<file path="src/rtl/mul_seq_ctrl_if.sv">
// Bundle of control-unit handshake, operand/product and HI/LO signals
// between the control unit, the shared Booth multiplier and mul_seq_ctrl.
interface mul_seq_ctrl_if;
  logic        start;
  logic        abort;
  logic [31:0] op_a;
  logic [31:0] op_b;
  logic [31:0] mul_a;
  logic [31:0] mul_b;
  logic [63:0] mul_z;
  logic        busy;
  logic        done;
  logic [31:0] hi;
  logic [31:0] lo;

  // Control unit plus multiplier side
  modport master (
    output start, abort, op_a, op_b, mul_z,
    input  mul_a, mul_b, busy, done, hi, lo
  );

  // Sequencer side
  modport slave (
    input  start, abort, op_a, op_b, mul_z,
    output mul_a, mul_b, busy, done, hi, lo
  );
endinterface

</file>
<file path="src/rtl/mul_seq_ctrl.sv">
// mul_seq_ctrl: sequencer for the shared 32x32 signed Booth multiplier.
// Latches operands on start, holds them on the multiplier inputs for
// SETTLE_CYCLES clocks (multicycle path), captures the 64-bit product into
// HI/LO and pulses done for one cycle.
// Optional build macro MUL_ZERO_SKIP_EN: a zero operand bypasses the settle
// wait and produces a zero result in the cycle after the start edge.
module mul_seq_ctrl #(
  parameter int unsigned SETTLE_CYCLES = 2  // legal range 1..15
) (
  input  logic          clk,
  input  logic          clr,
  mul_seq_ctrl_if.slave bus
);

  typedef enum logic [1:0] {
    S_IDLE   = 2'b00,
    S_SETTLE = 2'b01,
    S_DONE   = 2'b10
  } state_t;

  localparam logic [3:0] LP_CNT_INIT = 4'(SETTLE_CYCLES - 1);

  state_t      r_state;
  state_t      w_state_nxt;
  logic [3:0]  r_cnt;
  logic [3:0]  w_cnt_nxt;
  logic [31:0] r_mul_a;
  logic [31:0] w_mul_a_nxt;
  logic [31:0] r_mul_b;
  logic [31:0] w_mul_b_nxt;
  logic [31:0] r_hi;
  logic [31:0] w_hi_nxt;
  logic [31:0] r_lo;
  logic [31:0] w_lo_nxt;
  logic        r_busy;
  logic        r_done;

`ifdef MUL_ZERO_SKIP_EN
  logic w_zero_op;
  assign w_zero_op = (bus.op_a == 32'd0) || (bus.op_b == 32'd0);
`endif

  // Next-state and next-datapath decode; every register holds by default
  always_comb begin
    w_state_nxt = r_state;
    w_cnt_nxt   = r_cnt;
    w_mul_a_nxt = r_mul_a;
    w_mul_b_nxt = r_mul_b;
    w_hi_nxt    = r_hi;
    w_lo_nxt    = r_lo;
    case (r_state)
      // DONE accepts a new start exactly like IDLE (back-to-back requests)
      S_IDLE, S_DONE: begin
        if (bus.start) begin
          w_mul_a_nxt = bus.op_a;
          w_mul_b_nxt = bus.op_b;
`ifdef MUL_ZERO_SKIP_EN
          if (w_zero_op) begin
            w_cnt_nxt   = 4'd0;
            w_hi_nxt    = 32'd0;
            w_lo_nxt    = 32'd0;
            w_state_nxt = S_DONE;
          end else begin
            w_cnt_nxt   = LP_CNT_INIT;
            w_state_nxt = S_SETTLE;
          end
`else
          w_cnt_nxt   = LP_CNT_INIT;
          w_state_nxt = S_SETTLE;
`endif
        end else begin
          w_state_nxt = S_IDLE;
        end
      end
      // Operands held; abort wins over capture so a cancelled op never
      // touches HI/LO
      S_SETTLE: begin
        if (bus.abort) begin
          w_state_nxt = S_IDLE;
        end else if (r_cnt == 4'd0) begin
          w_hi_nxt    = bus.mul_z[63:32];
          w_lo_nxt    = bus.mul_z[31:0];
          w_state_nxt = S_DONE;
        end else begin
          w_cnt_nxt = r_cnt - 4'd1;
        end
      end
      default: begin
        w_state_nxt = S_IDLE;
      end
    endcase
  end

  // State, operand, product and status registers; clr clears everything
  always_ff @(posedge clk or posedge clr) begin
    if (clr) begin
      r_state <= S_IDLE;
      r_cnt   <= 4'd0;
      r_mul_a <= 32'd0;
      r_mul_b <= 32'd0;
      r_hi    <= 32'd0;
      r_lo    <= 32'd0;
      r_busy  <= 1'b0;
      r_done  <= 1'b0;
    end else begin
      r_state <= w_state_nxt;
      r_cnt   <= w_cnt_nxt;
      r_mul_a <= w_mul_a_nxt;
      r_mul_b <= w_mul_b_nxt;
      r_hi    <= w_hi_nxt;
      r_lo    <= w_lo_nxt;
      r_busy  <= (w_state_nxt == S_SETTLE);
      r_done  <= (w_state_nxt == S_DONE);
    end
  end

  assign bus.mul_a = r_mul_a;
  assign bus.mul_b = r_mul_b;
  assign bus.busy  = r_busy;
  assign bus.done  = r_done;
  assign bus.hi    = r_hi;
  assign bus.lo    = r_lo;

endmodule

</file>
<file path="src/flat_wrapper.sv">
// flat-port wrapper written by rule: the top's interface ports become plain ports
module mul_seq_ctrl_flat 
#(
  parameter int unsigned SETTLE_CYCLES = 2                      
)
  (clk, clr, bus_start, bus_abort, bus_op_a, bus_op_b, bus_mul_z, bus_mul_a, bus_mul_b, bus_busy, bus_done, bus_hi, bus_lo);
  mul_seq_ctrl_if bus_i ();
  input  logic clk;
  input  logic clr;
  input wire logic [$bits(bus_i.start)-1:0] bus_start;
  input wire logic [$bits(bus_i.abort)-1:0] bus_abort;
  input wire logic [$bits(bus_i.op_a)-1:0] bus_op_a;
  input wire logic [$bits(bus_i.op_b)-1:0] bus_op_b;
  input wire logic [$bits(bus_i.mul_z)-1:0] bus_mul_z;
  output wire logic [$bits(bus_i.mul_a)-1:0] bus_mul_a;
  output wire logic [$bits(bus_i.mul_b)-1:0] bus_mul_b;
  output wire logic [$bits(bus_i.busy)-1:0] bus_busy;
  output wire logic [$bits(bus_i.done)-1:0] bus_done;
  output wire logic [$bits(bus_i.hi)-1:0] bus_hi;
  output wire logic [$bits(bus_i.lo)-1:0] bus_lo;
  assign bus_i.start = bus_start;
  assign bus_i.abort = bus_abort;
  assign bus_i.op_a = bus_op_a;
  assign bus_i.op_b = bus_op_b;
  assign bus_i.mul_z = bus_mul_z;
  assign bus_mul_a = bus_i.mul_a;
  assign bus_mul_b = bus_i.mul_b;
  assign bus_busy = bus_i.busy;
  assign bus_done = bus_i.done;
  assign bus_hi = bus_i.hi;
  assign bus_lo = bus_i.lo;
  mul_seq_ctrl #(.SETTLE_CYCLES(SETTLE_CYCLES)) u_core (.clk(clk), .clr(clr), .bus(bus_i));
endmodule
</file>
<file path="config.mk">
export PLATFORM = asap7
export DESIGN_NAME = mul_seq_ctrl_flat
export DESIGN_NICKNAME = d
export VERILOG_FILES = /design/src/rtl/mul_seq_ctrl_if.sv /design/src/rtl/mul_seq_ctrl.sv /design/src/flat_wrapper.sv
export SDC_FILE = /design/constraint.sdc
export NUM_CORES = 1
export LEC_CHECK = 0
export BUFFER_PORTS_ARGS = -buffer_cell BUFx2_ASAP7_75t_R
export CORE_MARGIN = 1
export CORE_UTILIZATION = 30
export CORNER = WC
export CTS_BUF_LIST = BUFx4_ASAP7_75t_R
export DETAILED_ROUTE_END_ITERATION = 10
export SYNTH_ARGS = -nofsm -noshare
export SYNTH_HDL_FRONTEND = slang
export SYNTH_SLANG_ARGS = --single-unit
export TNS_END_PERCENT = 20
</file>
<file path="constraint.sdc">
# times in ps, capacitances in fF
create_clock -name clk -period 1060 [get_ports clk]
set_input_delay 265 -clock clk [delete_from_list [all_inputs] [get_ports clk]]
set_output_delay 265 -clock clk [all_outputs]
set_load 5 [all_outputs]
</file>
## Word-level counts from Yosys, hierarchy flattened

Cells that the tools add are included.

- Memory bits (writable): 0
- Bits in read-only memories: 0
- Memories kept: 0
- Logic and storage cells: 32
- Bits in latches: 0
- Register bits: 136
- Output and inout bits: 130

- Muxes and demuxes: 8
- Div/mod/pow operators: 0
- Bitwise operators: 1
- Reduce and logical (&&, ||, !) cells: 7
- $add $sub $neg: 1
- Magnitude comparators: 0
- Equality and inequality tests: 7
- Multiply operators: 0
- Shift operators: 0

Operators by type and width:

| operator | count |
|---|---|
| $mux W4 | 3 |
| $pmux W4 S2 | 1 |
| $ne A2 B2 Y1 const B | 3 |
| $eq A2 B1 Y1 const B | 2 |
| $eq A2 B2 Y1 const B | 2 |
| $logic_not A4 Y1 | 1 |
| $mux W2 | 2 |
| $pmux W2 S2 | 1 |
| $reduce_and A4 Y1 | 1 |
| $sub A4 B1 Y4 const B | 1 |
| $reduce_and A3 Y1 | 1 |
| $logic_not A2 Y1 | 1 |
| $reduce_and A2 Y1 | 1 |
| $reduce_bool A2 Y1 | 1 |
| $reduce_or A2 Y1 | 1 |
| $mux W1 | 1 |
| $not A1 Y1 | 1 |

## Longest topological paths before layout

Gate-level depths: netlist of the first run.

- Depth in word-level cells: 5
- Gate-level depth with buffers: 6

## Worst setup path before layout of the first run

OpenSTA, ideal clock, no wires.

- Kind: input-to-reg
- Start: input bus_abort
- End: register u_core.r_hi[10], in the netlist u_core.bus.hi[10]
- Library setup time: 34.6 ps
- Cell stages on the path: 5
- Data arrival time: 473.2 ps
- Path slack: 552.2 ps
- Cell sequence: OR5x1 -> INVx1 -> BUFx3 -> BUFx6f -> OA21x2

- Word-level cells in the longest chain between the ends: 2

RTL lines:

| item | RTL line | RTL |
|---|---|---|
| start, declared | flat_wrapper.sv:11 | `input wire logic [$bits(bus_i.abort)-1:0] bus_abort;` |
| $not A1 Y1 (no line) | -- |  |
| $reduce_and A3 Y1 (no line) | -- |  |
| end signal, assigned | mul_seq_ctrl.sv:110 | `r_hi <= w_hi_nxt;` |
| end, declared | mul_seq_ctrl.sv:31 | `logic [31:0] r_hi;` |

Every way passes these cells.
A chain may end at the register's enable or synchronous reset.

## Worst setup path after layout of the first run

- Start: register u_core.r_busy, in the netlist u_core.bus.busy
- End: output bus_busy

RTL lines:

| item | RTL line | RTL |
|---|---|---|
| start, declared | mul_seq_ctrl.sv:35 | `logic r_busy;` |
| start signal, assigned | mul_seq_ctrl.sv:112 | `r_busy <= (w_state_nxt == S_SETTLE);` |
| end, declared | flat_wrapper.sv:17 | `output wire logic [$bits(bus_i.busy)-1:0] bus_busy;` |

No word-level cell between the ends.

==> key figures, run 1 <==
Cells and area
  – Nets@finish: approximately 1,100
  – Seq. cell area: approximately 51 µm²
  – Diode count: 0
  – Non-filler cells, final: 1,104
  – Ratio of cells with drive above 1 in the final layout: around half
  – Syn-to-layout area delta: 33.6%
  – Multi-input gate area in the final layout: between 20 and 30 µm²
  – # fillers: ~1,500

Setup path
  – Reg-to-Reg End: u_core.bus.lo[28]
  – Critical Path Start: u_core.bus.busy
  – Flop2flop setup slack: around 550 ps
  – CP endpoint kind: primary output
  – Worst r2r path cells: 5
  – RR Startpoint: u_core.r_cnt[0]
  – Kind of critical path: flop to primary output
  – Crit path DAT: 314 ps
  – Worst Setup Start Kind: flop
  – CP required: just under 800 ps
  – Worst setup endpoint: bus_busy
  – Crit path max fanout: 4

Clock network
  – Sinks on the clock net: 134
  – H-tree Lvls: 4
  – Total CTS buffers: 17
  – CTS clk-pin slew, worst paths: 35 ps
  – Post-CTS setup buffers: 0
  – CTS max path bufs: 2
  – Clock root buffer master: BUFx4
  – Hold Buf Count CTS: 0
  – Clock latency on the worst-skew pair: around 110 ps
  – Post-CTS resize count: 0
  – TritonCTS clock tree: done

Power
  – Leak: between 1000 and 1500 nW
  – Maximum vdd drop: roughly 0.0014 V
  – PD cells: 5260 mW/mm²
  – Design Power: roughly 0.6 mW

Timing
  – Setup ws final: between 400 and 500 ps
  – RSZ-0062 raised after global routing: false
  – Max Slew Vio Count: 0
  – WHS: 102 ps
  – Crit path time final: 579 ps
  – Final Hold Vio Count: 0
  – Clock skew: between 9 and 10 ps
  – Fmax: approximately 1700 MHz
  – Final setup fails: 0
  – Post-Route Setup TNS: 0 ps
  – Worst-Margin Slew: approximately 260 ps
  – Max-slew headroom: between 15 and 20%
  – Crit share post-route: between 50% and 60%

Drt
  – Via density: about 5.6
  – Remaining antenna violation count after routing: 0
  – Wire length on M4: about 320 µm
  – Initial DRC Count: about 110
  – M3 routed wirelength: 761 µm
  – Total number of vias: about 6,100
  – Final wirelength: just under 2000 µm
  – DRC viols: 0
  – Drt wl/cell: ~1.8 µm
  – Drt pass-1 iters: 4
  – M2 Wirelength: between 700 and 800 µm

Floorplan
  – Die ar.: ~360 µm²
  – Rows: 62
  – Die Width: 18.9 µm
  – I/O pin count: between 200 and 300
  – Core ar.: between 200 and 300 µm²
  – DIE HEIGHT: 18.9 µm
  – Initial Utilization: approximately 30%

Global routing
  – First-pass GRT wire length: 3080 µm
  – Total global routing overflow: 0
  – Vias in the first global route: between 5,000 and 6,000
  – Largest net degree at the start of global routing: 89
  – Overall Global Routing Usage: roughly 6.7%

Place
  – Final HPWL DP: 1460 µm
  – IO buf count: ~260
  – DP Worst Slack: 407 ps
  – Placed insts: around 1,100
  – Routability cong.: ~0.55

Synth
  – Synthesis-stage register bit count: 134
  – Gate count of the mapped netlist: roughly 580
  – Sequential area share after synthesis: 59.0%
  – Post-synth cell types: 19
  – Synthesized area per cell: roughly 0.15 µm²
  – Synth warn: 1
  – Post-Syn Area: between 80 and 90 µm²

Run status
  – Status: finished clean

Worst hold path
  – Worst Hold Launch: u_core.bus.mul_b[18]
  – Hold crit path type: flop to flop

Run
  – MaxCap Viol Count: 0
-- cells by family (layout without fill, tap and decap cells) --
logic type	after synthesis	after routing	share of synthesized area (%)
buffers and inverters	166	434	10.3
other	1	134	0.0508
AOI/OAI and AO/OA	136	136	16.2
DFF	134	134	59.0
and+or+nand+nor	142	142	14.5
-- power breakdown --
| group | switching [mW] | internal [mW] |
|---|---|---|
| registers | 0.0263 | 0.199 |
| clock network | 0.0449 | 0.0269 |
| logic | 0.181 | 0.126 |
-- cell usage in the layout, fill, tap and decap left out, drive strengths merged --
cell type / count
NAND2: 68
AO32: 3
AO21: 1
DFFASRHQN: 134
AND2: 3
OR5: 1
INV: 151
BUF: 283
OR2: 66
TIEHI: 134
AND5: 1
OA21: 130
OAI21: 2
OR3: 1
NOR2: 2
-- synthesized netlist by cell type --
library cell    n  area [µm²]
AND5x1          1       0.117
INVx1         137        5.99
OR3x1           1      0.0875
OAI21x1         2       0.233
OA21x2        130        13.3
BUFx6f          4       0.583
AO21x1          1      0.0875
BUFx3           2       0.175
AND2x2          3       0.262
NAND2x1        68        5.95
BUFx2          16        1.17
OR5x1           1       0.117
BUFx4f          6       0.700
OR2x2          66        5.77
NOR2x1          2       0.175
TIEHIx1         1      0.0437
BUFx12f         1       0.262
DFFASRHQNx1   134        50.8
AO32x1          3       0.350
-- through the flow --
step	utilization [%]	area (µm²)
6_report	40.7	115
5_1_grt	40.7	115
4_1_cts	40.7	115
3_5_place_dp	39.7	112
3_3_place_gp	39.7	112
2_1_floorplan	-	92.0
-- sequential cells by signal, indices dropped and copies added, names as in the netlist --
register / cells
u_core.bus.mul_b: 32
u_core.bus.busy: 1
u_core.bus.lo: 32
u_core.bus.done: 1
u_core.r_cnt: 4
u_core.bus.hi: 32
u_core.bus.mul_a: 32
-- metal layers --
metal | part of all wire, % | global-route usage [%] | vias to the layer above
M1 | - | - | 2373
M2 | 40 | 15.3 | 3246
M3 | 39 | 10.8 | 414
M4 | 16 | 5.31 | 109
M5 | 4.7 | 2.51 | 0
M6 | 0 | 0 | 0
M7 | 0 | 0 | -
-- area by class of cell --
class | instances | share of cell area, %
Clock buffer | 17 | 1.51
Timing Repair Buffer | 266 | 17.0
Clock inverter | 14 | 0.937
Inverter | 137 | 5.27
Sequential cell | 134 | 44.1
Multi-Input combinational cell | 278 | 23.0
Tap cell | 124 | 3.14
Tie cell | 134 | 5.09
-- worst max-delay path: stages, from the launching register on --
cell and delay [ps]:
DFFASRHQNx1 113, INVx1 39, BUFx2 53
-- worst min path at each step --
stage                     slack (ps)              endpoint  depth (start not counted)
after global routing             104  u_core.bus.mul_b[12]                          2
after global placement           102  u_core.bus.mul_b[30]                          2
final                            102  u_core.bus.mul_b[18]                          2
after detailed placement         103   u_core.bus.mul_a[1]                          2
after floorplan                  100   u_core.bus.mul_a[0]                          2
after CTS                        103  u_core.bus.mul_b[18]                          2
(Power assumes the default switching activity.)
==> inputs of run 2 (changes only) <==
==> constraint.sdc (replaced) <==
# times in ps, capacitances in fF
create_clock -name clk -period 560 [get_ports clk]
set_input_delay 140 -clock clk [delete_from_list [all_inputs] [get_ports clk]]
set_output_delay 140 -clock clk [all_outputs]
set_load 5 [all_outputs]
==> run 2 against run 1 <==
  * Worst hold slack worse by 47 ps
  * Setup slack worse by 410 ps
  * Clock power is 89% higher
  * Sequential power up 89%
  * Critical path depth up 3
  * Die area did not move
  * Combinational power increased by 90%
  * Non-clock buffer count rose by 5
  * Sequential share of layout area fell by 0.24 points
  * Clock skew shrank 1.7 ps
  * Count of clock-buffer cells in the layout did not move
  * Critical path type is now flop to flop
  * Largest cell class unchanged
==> key figures, run 2 (synthesis gave the netlist of run 1 again) <==
Cells and area
  – Commonest non-fill, non-tap cell in the layout: BUFx2
  – Final Cell Area: 116 µm² (+0.56%)
  – Non-filler cells, final: 1,109 (+0.45%)
  – Post-layout util: 40.9% (+0.23 points)
  – Most frequent cells in the layout: BUFx2 (262), INVx1 (135), DFFASRHQNx1 (134), TIEHIx1 (134), OA21x2 (130)
  – Ratio of cells with drive above 1 in the final layout: 51.1% (+0.25 points)
  – Diode count: 0 (unchanged)
  – Multi-input gate area in the final layout: 26.4 µm² (unchanged)
  – Seq. cell area: 50.8 µm² (unchanged)
  – Syn-to-layout area delta: 34.4%
  – # fillers: 1,477 (-0.81%)
  – Nets@finish: 1,105 (+0.45%)

Power
  – Design Power: 1.15 mW (+90%)
  – Maximum vdd drop: 0.00285 V (+97%)
  – PD cells: 9910 mW/mm² (+88%)
  – Leak: 1050 nW (+1.7%)

Drt
  – Final wirelength: 2020 µm (+2.8%)
  – Remaining antenna violation count after routing: 0 (unchanged)
  – Via density: 5.63 (+1.2%)
  – Drt wl/cell: 1.82 µm (+2.4%)
  – Drt pass-1 iters: 3 (-1)
  – M2 Wirelength: 832 µm (+4.9%)
  – Wire length on M4: 292 µm (-8.2%)
  – M3 routed wirelength: 803 µm (+5.5%)
  – Total number of vias: 6,245 (+1.7%)
  – DRC viols: 0 (unchanged)
  – Initial DRC Count: 132 (+26%)

Floorplan
  – Die ar.: 359 µm² (unchanged)
  – I/O pin count: 262 (unchanged)
  – Core ar.: 283 µm² (unchanged)
  – Die Width: 18.9 µm (unchanged)
  – Rows: 62 (unchanged)
  – Initial Utilization: 30.4% (unchanged)
  – DIE HEIGHT: 18.9 µm (unchanged)

Setup path
  – Kind of critical path: flop to flop
  – Flop2flop setup slack: 67 ps (-483 ps)
  – Worst Setup Start Kind: flop
  – RR Startpoint: u_core.r_cnt[0]
  – Reg-to-Reg End: u_core.bus.lo[9]
  – CP required: 638 ps (-157 ps)
  – Crit path max fanout: 64 (+60)
  – Crit path DAT: 571 ps (+257 ps)
  – Critical Path Start: u_core.r_cnt[0]
  – Crit-path leading delay family: simple AND/OR/NAND/NOR gates
  – Crit-path cells: NAND2x1 -> OR5x1 -> BUFx3 -> OR2x2 -> OA21x2
  – CP bufs+invs: 1 (-1)
  – Slowest stage delay, CP: 124 ps (+11 ps)
  – Worst setup endpoint: u_core.bus.lo[9]
  – Worst r2r path cells: 5 (unchanged)
  – CP endpoint kind: flop
  – Slowest-stage cell, CP: DFFASRHQNx1
  – WP depth: 5 (+3)

Worst hold path
  – Hold crit path type: input port to asynchronous set/reset pin

Clock network
  – Clock latency on the worst-skew pair: 109 ps (about the same)
  – H-tree Lvls: 4 (unchanged)
  – Post-CTS setup buffers: 0 (unchanged)
  – Total CTS buffers: 17 (unchanged)
  – Clock root buffer master: BUFx4
  – CTS clk-pin slew, worst paths: 34 ps (about the same)
  – CTS max path bufs: 2 (unchanged)
  – Hold Buf Count CTS: 0 (unchanged)
  – Post-CTS resize count: 0 (unchanged)
  – Sinks on the clock net: 134 (unchanged)
  – TritonCTS clock tree: done

Global routing
  – Overall Global Routing Usage: 6.96% (+0.23 points)
  – GRT M2 Usage: 16.0% (+0.69 points)
  – Total global routing overflow: 0 (unchanged)
  – Vias in the first global route: 5,885 (-0.68%)
  – Global route hottest layer: M2
  – Largest net degree at the start of global routing: 65 (-27%)
  – M4 usage: 5.21% (-0.11 points)
  – M3 Use GR: 11.2% (+0.46 points)
  – First-pass GRT wire length: 3150 µm (+2.4%)

Timing
  – Clock skew: 7.60 ps (-1.72 ps)
  – Max Slew Vio Count: 0 (unchanged)
  – Setup ws final: 67.5 ps (-414 ps)
  – Post-Route Setup TNS: 0 ps (unchanged)
  – Max-slew headroom: 25.7% (+5.8 points)
  – Final Hold Vio Count: 0 (unchanged)
  – Crit share post-route: 87.9%
  – RSZ-0062 raised after global routing: false
  – Worst-Margin Slew: 238 ps (-18.4 ps)
  – Crit path time final: approximately 490 ps
  – Fmax: between 2000 and 2500 MHz
  – WHS: 54.7 ps (-47.4 ps)
  – Final setup fails: 0 (unchanged)

Place
  – IO buf count: 261 (unchanged)
  – DP Worst Slack: 78.3 ps (-329 ps)
  – Final HPWL DP: 1490 µm (+2.3%)
  – Placed cell areas: 113 µm² (+0.56%)
  – Routability cong.: 0.552 (+1.2%)
  – Placed insts: 1,078 (+0.47%)

Run status
  – Status: finished clean

Run
  – MaxCap Viol Count: 0 (unchanged)
run 2: layout make-up:
| class | instances | share of cell area (%) |
|---|---|---|
| well taps | 124 | 3.12 |
| flip-flops and latches | 134 | 43.9 |
| clock inverters | 14 | 0.945 |
| clock buffers | 17 | 1.50 |
| repair buffers | 271 | 17.4 |
| inverters | 137 | 5.25 |
| tie cells | 134 | 5.06 |
| multi-input cells | 278 | 22.8 |
run 2: worst min path at each step:
| stage | startpoint | to | slack [ps] | cells after the start |
|---|---|---|---|---|
| floorplan | u_core.bus.mul_a[0] | u_core.bus.mul_a[0] | 100 | 2 |
| global placement | u_core.bus.mul_a[12] | u_core.bus.mul_a[12] | 102 | 2 |
| detailed placement | u_core.bus.mul_b[3] | u_core.bus.mul_b[3] | 103 | 2 |
| CTS | bus_op_a[14] | u_core.bus.mul_a[14] | 52 | 2 |
| global route | bus_op_a[13] | u_core.bus.mul_a[13] | 44 | 2 |
| finish | clr | u_core.bus.hi[6] | 55 | 2 |
run 2: power by group:
group,internal [mW],total [mW],switching (mW)
registers,0.376,0.427,0.0502
logic,0.239,0.584,0.344
clock network,0.0510,0.136,0.0853
run 2: layer usage:
layer	part of all wire (%)	vias up
M1	-	2383
M2	41	3313
M3	40	425
M4	14	122
M5	4.6	2
M6	0	0
M7	0	-
run 2: worst register-to-register path: stages (launching register included):
cell	delay, ps
DFFASRHQNx1	124
NAND2x1	43
OR5x1	55
BUFx3	118
OR2x2	90
OA21x2	33
==> inputs of run 3 (changes only) <==
--- a/config.mk
+++ b/config.mk
@@ -11,6 +11,7 @@
 export CORNER = WC
 export CTS_BUF_LIST = BUFx4_ASAP7_75t_R
 export DETAILED_ROUTE_END_ITERATION = 10
+export RECOVER_POWER = 100
 export SYNTH_ARGS = -nofsm -noshare
 export SYNTH_HDL_FRONTEND = slang
 export SYNTH_SLANG_ARGS = --single-unit
==> run 3 against run 2 <==
  * The run now ends with max-slew violations unresolved
  * Die area stayed put
  * Clock power barely moved
  * Register-to-register slack got worse by 3 ps
  * Critical path type unchanged
  * Critical endpoint is now u_core.bus.mul_b[0]
  * Largest cell class unchanged
==> key figures, run 3 (synthesis gave the netlist of run 1 again) <==
Power
  – Maximum vdd drop: 0.00285 V (about the same)
  – Leak: 1050 nW (-0.72%)
  – PD cells: 9950 mW/mm² (+0.34%)
  – Design Power: 1.15 mW (about the same)

Global routing
  – Vias in the first global route: 5,885 (unchanged)
  – Overall Global Routing Usage: 6.96% (unchanged)
  – Total global routing overflow: 0 (unchanged)
  – First-pass GRT wire length: 3150 µm (unchanged)
  – Largest net degree at the start of global routing: 65 (unchanged)

Timing
  – Clock skew: 7.43 ps (-0.177 ps)
  – RSZ-0062 raised after global routing: false
  – Worst-Margin Slew: 424 ps (+186 ps)
  – Final setup fails: 0 (unchanged)
  – Crit path time final: 496 ps (+3.31 ps)
  – Fmax: 2020 MHz (-0.67%)
  – Max Slew Vio Count: 63 (+63)
  – Max-slew headroom: -32.5% (-58 points)
  – Crit share post-route: 88.5% (+0.59 points)
  – Final Hold Vio Count: 0 (unchanged)
  – WHS: 54.3 ps (-0.430 ps)
  – Post-Route Setup TNS: 0 ps (unchanged)

Clock network
  – TritonCTS clock tree: done
  – Post-CTS setup buffers: 0 (unchanged)
  – Sinks on the clock net: 134 (unchanged)
  – Total CTS buffers: 17 (unchanged)
  – Clock latency on the worst-skew pair: 108 ps (about the same)
  – Post-CTS resize count: 0 (unchanged)
  – CTS clk-pin slew, worst paths: 35 ps (+2 ps)
  – Clock root buffer master: BUFx4
  – H-tree Lvls: 4 (unchanged)
  – CTS max path bufs: 2 (unchanged)
  – Hold Buf Count CTS: 0 (unchanged)

Setup path
  – Kind of critical path: flop to flop
  – CP required: 636 ps (-2 ps)
  – Worst Setup Start Kind: flop
  – CP endpoint kind: flop
  – Crit path max fanout: 62 (-3.1%)
  – Crit path DAT: 572 ps (about the same)

Drt
  – Final wirelength: 2030 µm (about the same)
  – Total number of vias: 6,268 (+0.37%)
  – DRC viols: 0 (unchanged)
  – Via density: 5.65 (+0.37%)
  – Remaining antenna violation count after routing: 0 (unchanged)
  – Drt pass-1 iters: 3 (unchanged)
  – Drt wl/cell: 1.83 µm (about the same)
  – Initial DRC Count: 138 (+4.5%)

Cells and area
  – Syn-to-layout area delta: 34.0%
  – Diode count: 0 (unchanged)
  – Nets@finish: 1,105 (unchanged)
  – Commonest non-fill, non-tap cell in the layout: BUFx2
  – Final Cell Area: 115 µm² (-0.25%)
  – Ratio of cells with drive above 1 in the final layout: 51.1% (unchanged)
  – Most frequent cells in the layout: BUFx2 (268), INVx1 (135), DFFASRHQNx1 (134), TIEHIx1 (134), OA21x2 (130)
  – # fillers: 1,480 (+0.20%)
  – Seq. cell area: 50.8 µm² (unchanged)
  – Multi-input gate area in the final layout: 26.4 µm² (unchanged)

Floorplan
  – I/O pin count: 262 (unchanged)
  – Core ar.: 283 µm² (unchanged)
  – Initial Utilization: 30.4% (unchanged)
  – Die ar.: 359 µm² (unchanged)
  – Die Width: 18.9 µm (unchanged)
  – Rows: 62 (unchanged)
  – DIE HEIGHT: 18.9 µm (unchanged)

Worst hold path
  – Hold crit path type: input port to asynchronous set/reset pin

Place
  – Placed cell areas: 113 µm² (unchanged)
  – Final HPWL DP: 1490 µm (unchanged)
  – Routability cong.: 0.552 (unchanged)
  – IO buf count: 261 (unchanged)

Run status
  – Status: complete, but fails checks
  – Failing checks: max-slew violations

Run
  – MaxCap Viol Count: 0 (unchanged)
==> run 3: cell types whose count changed in the layout (fill, tap and decap cells not counted) <==
cell | before | now
BUFx3 | 3 | 2
BUFx6f | 3 | 1
BUFx5 | 3 | 0
BUFx2 | 262 | 268
==> run 3: final timing paths <==
path                                       from                   end  slack (ps)  depth (start not counted)
max in group asynchronous                   clr   u_core.bus.mul_b[4]         289                          3
hold reg to reg            u_core.bus.mul_a[10]  u_core.bus.mul_a[10]         102                          2
min in group clk                   bus_op_a[14]  u_core.bus.mul_a[14]          59                          2
setup reg to reg                u_core.bus.busy   u_core.bus.mul_b[0]          64                          3
setup / recovery                u_core.bus.busy   u_core.bus.mul_b[0]          64                          3
hold / removal                              clr      u_core.bus.hi[6]          54                          2
==> run 3: layout make-up <==
type / instances / area share [%]
flip-flops and latches: 134 / 44.0
multi-input cells: 278 / 22.9
repair buffers: 271 / 17.2
inverters: 137 / 5.27
tie cells: 134 / 5.08
well taps: 124 / 3.13
clock buffers: 17 / 1.50
clock inverters: 14 / 0.947
==> run 3: report_power, final <==
group          switching, mW  internal (mW)  total, mW
combinational          0.344          0.240      0.585
clock                 0.0852         0.0510      0.136
sequential            0.0502          0.376      0.427
total                  0.480          0.668       1.15
==> run 3: stage by stage <==
stage | utilization, % | cells | setup slack (ps)
finish | 40.8 | 1109 | 64.2
floorplan | - | 712 | 115
global placement | 39.9 | 1078 | 77.2
detailed placement | 39.9 | 1078 | 78.3
CTS | 40.9 | 1109 | 69.3
global route | 40.8 | 1109 | 40.8
==> run 3: worst max-delay path, stage by stage, from the launching register on <==
cell         delay, ps
DFFASRHQNx1        114
NAND2x1             40
BUFx2              186
OA21x2              91
==> run 3: metal layers <==
layer / up-vias / GRT usage, % / wire length (µm)
M7: - / 0 / 0
M6: 0 / 0 / 0
M5: 2 / 2.56 / 94
M4: 122 / 5.21 / 297
M3: 438 / 11.2 / 804
M2: 3323 / 16.0 / 828
M1: 2383 / - / -
